File: src/rtl/bin_isqrt_i14_o7.sv
// Sequential restoring integer square root: floor(sqrt(x)) and exact remainder, one root bit per cycle.
// Result valid OUT_W cycles after acceptance; held in DONE until out_ready, no input/output overlap.
module bin_isqrt_i14_o7 #(
  parameter int IN_W = 14
) (
  input  logic                clk,
  input  logic                rst_n,
  input  logic                in_valid,
  output logic                in_ready,
  input  logic [IN_W-1:0]     in_x,
  output logic                out_valid,
  input  logic                out_ready,
  output logic [IN_W/2-1:0]   out_root,
  output logic [IN_W/2:0]     out_rem,
  output logic                busy
);
  localparam int OUT_W = IN_W / 2;
  localparam int CW    = (OUT_W > 1) ? $clog2(OUT_W) : 1;

  typedef enum logic [1:0] {IDLE, RUN, DONE} state_t;

  state_t           state_q, state_d;
  logic [IN_W-1:0]  x_q, x_d;
  logic [OUT_W:0]   rem_q, rem_d;
  logic [OUT_W-1:0] root_q, root_d;
  logic [CW-1:0]    cnt_q, cnt_d;

  logic [OUT_W+1:0] rem_t;
  logic [OUT_W+1:0] trial;
  logic [OUT_W:0]   diff;
  logic             ge;

  // rem <= 2*root keeps rem_t within OUT_W+2 bits, so the top bit of rem_q is never needed here.
  assign rem_t = {rem_q[OUT_W-1:0], x_q[IN_W-1 -: 2]};
  assign trial = {root_q, 2'b01};
  assign ge    = (rem_t >= trial);
  assign diff  = rem_t[OUT_W:0] - trial[OUT_W:0];

  always_comb begin
    state_d = state_q;
    x_d     = x_q;
    rem_d   = rem_q;
    root_d  = root_q;
    cnt_d   = cnt_q;
    case (state_q)
      IDLE: begin
        if (in_valid) begin
          x_d     = in_x;
          rem_d   = '0;
          root_d  = '0;
          cnt_d   = CW'(OUT_W - 1);
          state_d = RUN;
        end
      end
      RUN: begin
        rem_d  = ge ? diff : rem_t[OUT_W:0];
        root_d = (root_q << 1) | OUT_W'(ge);
        x_d    = x_q << 2;
        cnt_d  = cnt_q - CW'(1);
        if (cnt_q == '0) state_d = DONE;
      end
      DONE: begin
        if (out_ready) state_d = IDLE;
      end
      default: state_d = IDLE;
    endcase
  end

  always_ff @(posedge clk or negedge rst_n) begin
    if (!rst_n) begin
      state_q <= IDLE;
      x_q     <= '0;
      rem_q   <= '0;
      root_q  <= '0;
      cnt_q   <= '0;
    end else begin
      state_q <= state_d;
      x_q     <= x_d;
      rem_q   <= rem_d;
      root_q  <= root_d;
      cnt_q   <= cnt_d;
    end
  end

  assign in_ready  = (state_q == IDLE);
  assign out_valid = (state_q == DONE);
  assign busy      = (state_q != IDLE);
  assign out_root  = root_q;
  assign out_rem   = rem_q;
endmodule

File: config.mk
export PLATFORM = asap7
export DESIGN_NAME = bin_isqrt_i14_o7
export DESIGN_NICKNAME = d
export VERILOG_FILES = /design/src/rtl/bin_isqrt_i14_o7.sv
export SDC_FILE = /design/constraint.sdc
export NUM_CORES = 1
export LEC_CHECK = 0
export BUFFER_PORTS_ARGS = -buffer_cell BUFx4_ASAP7_75t_R
export CORE_MARGIN = 1
export CORE_UTILIZATION = 45
export CORNER = TC
export DETAILED_ROUTE_END_ITERATION = 6
export PLACE_DENSITY = 0.72
export SLEW_MARGIN = 10
export SYNTH_ARGS = -nofsm -noshare
export SYNTH_HDL_FRONTEND = slang
export SYNTH_SLANG_ARGS = --single-unit
File: constraint.sdc
# times in ps, capacitances in fF
create_clock -name clk -period 1050 [get_ports clk]
set_input_delay 315 -clock clk [delete_from_list [all_inputs] [get_ports clk]]
set_output_delay 315 -clock clk [all_outputs]
set_load 2 [all_outputs]
==> impl_metrics.toml <==
[worst_setup_path]
timing.reg2reg.setup_slack_ps = 669
critical_path.endpoint_type = "primary output"
critPathBufInv = 2
critical_path.top_delay_family = "flip-flops"
worst_ep_arrival_time_ps = 259
required_ps = 735
worst_path_max_delay_cell = "DFFASRHQNx1"
timing.setup.critical_path_class = "reg -> out"
worst_r2r_path_depth = 4
startpoint_type = "register"
critical_path.reg2reg.startpoint = "state_q[1]"
worst-path-max-fanout = 19
regToRegEndpoint = "out_rem[7]"
sequence_of_cells_on_the_critical_path = "AND2x2, INVx1, BUFx4"
highest_cell_delay_on_the_worst_timing_path_ps = 119

[global_route]
grt_start_max_net_pins = 35
grt.m3_usage_pct = 13.9
globalRouteOverflowTotal = 0
use_m4_pct = 2.14
grt_first_pass_wirelength_um = 870
number_of_global_route_vias_before_repair = 1953
gr-usage-all-layers_pct = 6.81
grtUsagem2_pct = 14.7
busiest_layer = "M2"

[pwr]
total_power_draw_mw = 0.295
sequential_share_of_power_pct = 29.5
leakage_nw = 21.7
power.share.combinational_pct = 63.8
netSwitchingFraction_pct = 40.6
internal-power_mw = 0.175
p_per_cell_area_mw_per_mm2 = 8400
share_clk_of_total_power_pct = 6.7
ir_worst_vdd_mv = 1.80
net_switching_mw = 0.119

[synthesis]
yosys.area_share.xor_xnor_pct = 7.43
seq_area_frac_synth_pct = 44.7
post_synth_inst_count = 189
postSynthRegisterBits = 34
yosysWarningCount = 1
async_flop_share_pct = 100
avgSynthCellArea_um2 = 0.153
synth-adder-area-share_pct = 3.89
yosys.area_share.simple_pct = 10.9
synth_compound_area_share_pct = 24.9
yosys_most_used_dff = "DFFASRHQNx1"
mappedNetlistArea_um2 = 28.8
largest_family_of_logic_cells_by_synthesized_area = "compound AO/OA/AOI/OAI gates"
distinct_cells_synth = 31

[cts]
cts_root_buffer = "BUFx2"
cts.repair.resized = 0
cts_htree_levels = 2
numCtsBuffers = 5
clock_input_transition_at_the_sequential_cells_of_the_worst_setup_and_hold_paths_ps = 32
cts.sinks = 34
tritoncts = "built"
total_of_hold_buffers_inserted_after_clock_tree_synthesis = 0
cts_post_setup_buffers_inserted = 0
worst_skew_pair.late_latency_ps = 52
cts_max_path_buffers = 2

[sta]
setup_viol_count_final = 0
fmax_mhz = 1740
final_period_minus_worst_setup_slack_ps = 574
fin_worst_skew_ps = 5.10
hold_violations_final = 0
finalSetupTns_ps = 0
max-slew-margin-rel_pct = 19.2
drv_slew = 0
layout_worst_path_cycle_share_pct = 54.6
timing_worst_slew_pin_value_ps = 258
grt_setup_unrepaired = "false"

[detailed_routing]
first_pass_iters = 3
drt-wirelength-per-cell_um = 1.67
ant_nets = 0
detail_route.drc_violations = 0
first_iter_violations = 52
drt-vias-per-instance = 6.35
route.final.wire_length_um = 521
routed-via-count = 1980

[floorplanning]
starting_density_of_the_core_pct = 46.4
coreArea_um2 = 62.2
die_area_um2 = 100
pin_count = 36
dieWidth_um = 10.0
num_rows = 29
die_height_um = 10.0

[layout]
num-nets-final = 272
final_cell_mix = "35 x BUFx4, 34 x DFFASRHQNx1, 34 x TIEHIx1"
drive_gt1_share_pct = 35.8
area_delta_synth_final_pct = 21.6
num-fill-cells = 343
layout.cells.most_common = "BUFx4"
diode_count = 0

[min_path]
hold-path-cell-count = 1
hold_path.startpoint = "x_q[7]"
holdPathEnd = "x_q[7]"
hold_class = "reg -> reg"

[run]
cap_viol_max_count = 0

[place]
port_buffers = 35
gp_congestion = 0.538
place_hpwl_um = 377

[status]
run_status = "finished clean"
[state kept, by name, indices dropped and copies added (netlist names)]
name	count
cnt_q	3
out_rem	8
state_q	2
out_root	7
x_q	14
[final cells by class]
type                            instances  area, um2  area share, %
Multi-Input combinational cell        117       13.6           38.8
Sequential cell                        34       12.9           36.8
Timing Repair Buffer                   35       3.57           10.2
Tap cell                               58       1.69           4.82
Tie cell                               34       1.49           4.24
Inverter                               26       1.25           3.58
Clock buffer                            7      0.510           1.46
Clock inverter                          1     0.0729          0.208
[synth_stat cells, types with 2 or more instances]
cell type / instances / area share, %
DFFASRHQNx1: 34 / 45
NAND2x1: 20 / 6.1
INVx1: 19 / 2.9
AO32x1: 17 / 6.9
OA211x2: 13 / 5.3
AOI21x1: 12 / 4.9
BUFx2: 9 / 2.3
MAJx2: 7 / 3.2
XNOR2x2: 7 / 3.9
INVx2: 6 / 1.2
OA21x2: 5 / 1.8
AO21x1: 4 / 1.2
XNOR2x1: 4 / 2.4
AND2x2: 3 / 0.91
AND3x1: 3 / 0.91
AO22x1: 3 / 1.4
NOR2x1: 3 / 0.91
OAI21x1: 3 / 1.2
AOI22x1: 2 / 1.0
OR2x2: 2 / 0.61
OR3x1: 2 / 0.61
XOR2x2: 2 / 1.1
[worst max-delay path by stage]
stage	from	to	slack [ps]	cells after the start
floorplan	state_q[1]	busy	603	3
CTS	state_q[1]	busy	476	3
detailed placement	in_valid	out_rem[2]	507	3
global placement	in_valid	out_rem[2]	508	3
finish	state_q[1]	busy	476	3
global route	state_q[1]	busy	466	3
[stage by stage]
stage / std cells / util (%) / setup slack, ps / area [um2] / hold WS [ps]
global placement: 304 / 55.5 / 508 / 34.5 / 56.5
finish: 312 / 56.4 / 476 / 35.1 / 55.0
CTS: 312 / 56.4 / 476 / 35.1 / 55.3
global route: 312 / 56.4 / 466 / 35.1 / 56.7
floorplan: 222 / - / 603 / 30.3 / 55.1
detailed placement: 304 / 55.5 / 507 / 34.5 / 57.4
[power by group through the flow]
stage               clock network [mW]  logic [mW]  registers (mW)
floorplan                            0       0.173          0.0843
global placement                     0       0.187          0.0878
detailed placement                   0       0.188          0.0883
CTS                             0.0201       0.189          0.0869
global route                    0.0213       0.197          0.0883
finish                          0.0197       0.188          0.0868
[kinds of logic (layout without fill, tap and decap cells)]
family,after synthesis,in the layout
xor+xnor,13,13
flops,34,34
compound gates,61,61
buf+inv,37,69
simple gates,35,35
other cells,1,34
fa+ha+maj,8,8
[per-layer routing]
layer	part of all wire, %	wire length [um]
M2	37	194
M3	51	268
M4	7.9	41
M5	3.5	18
M6	0	0
M7	0	0
Note: power is estimated with default switching activity, not from simulation.
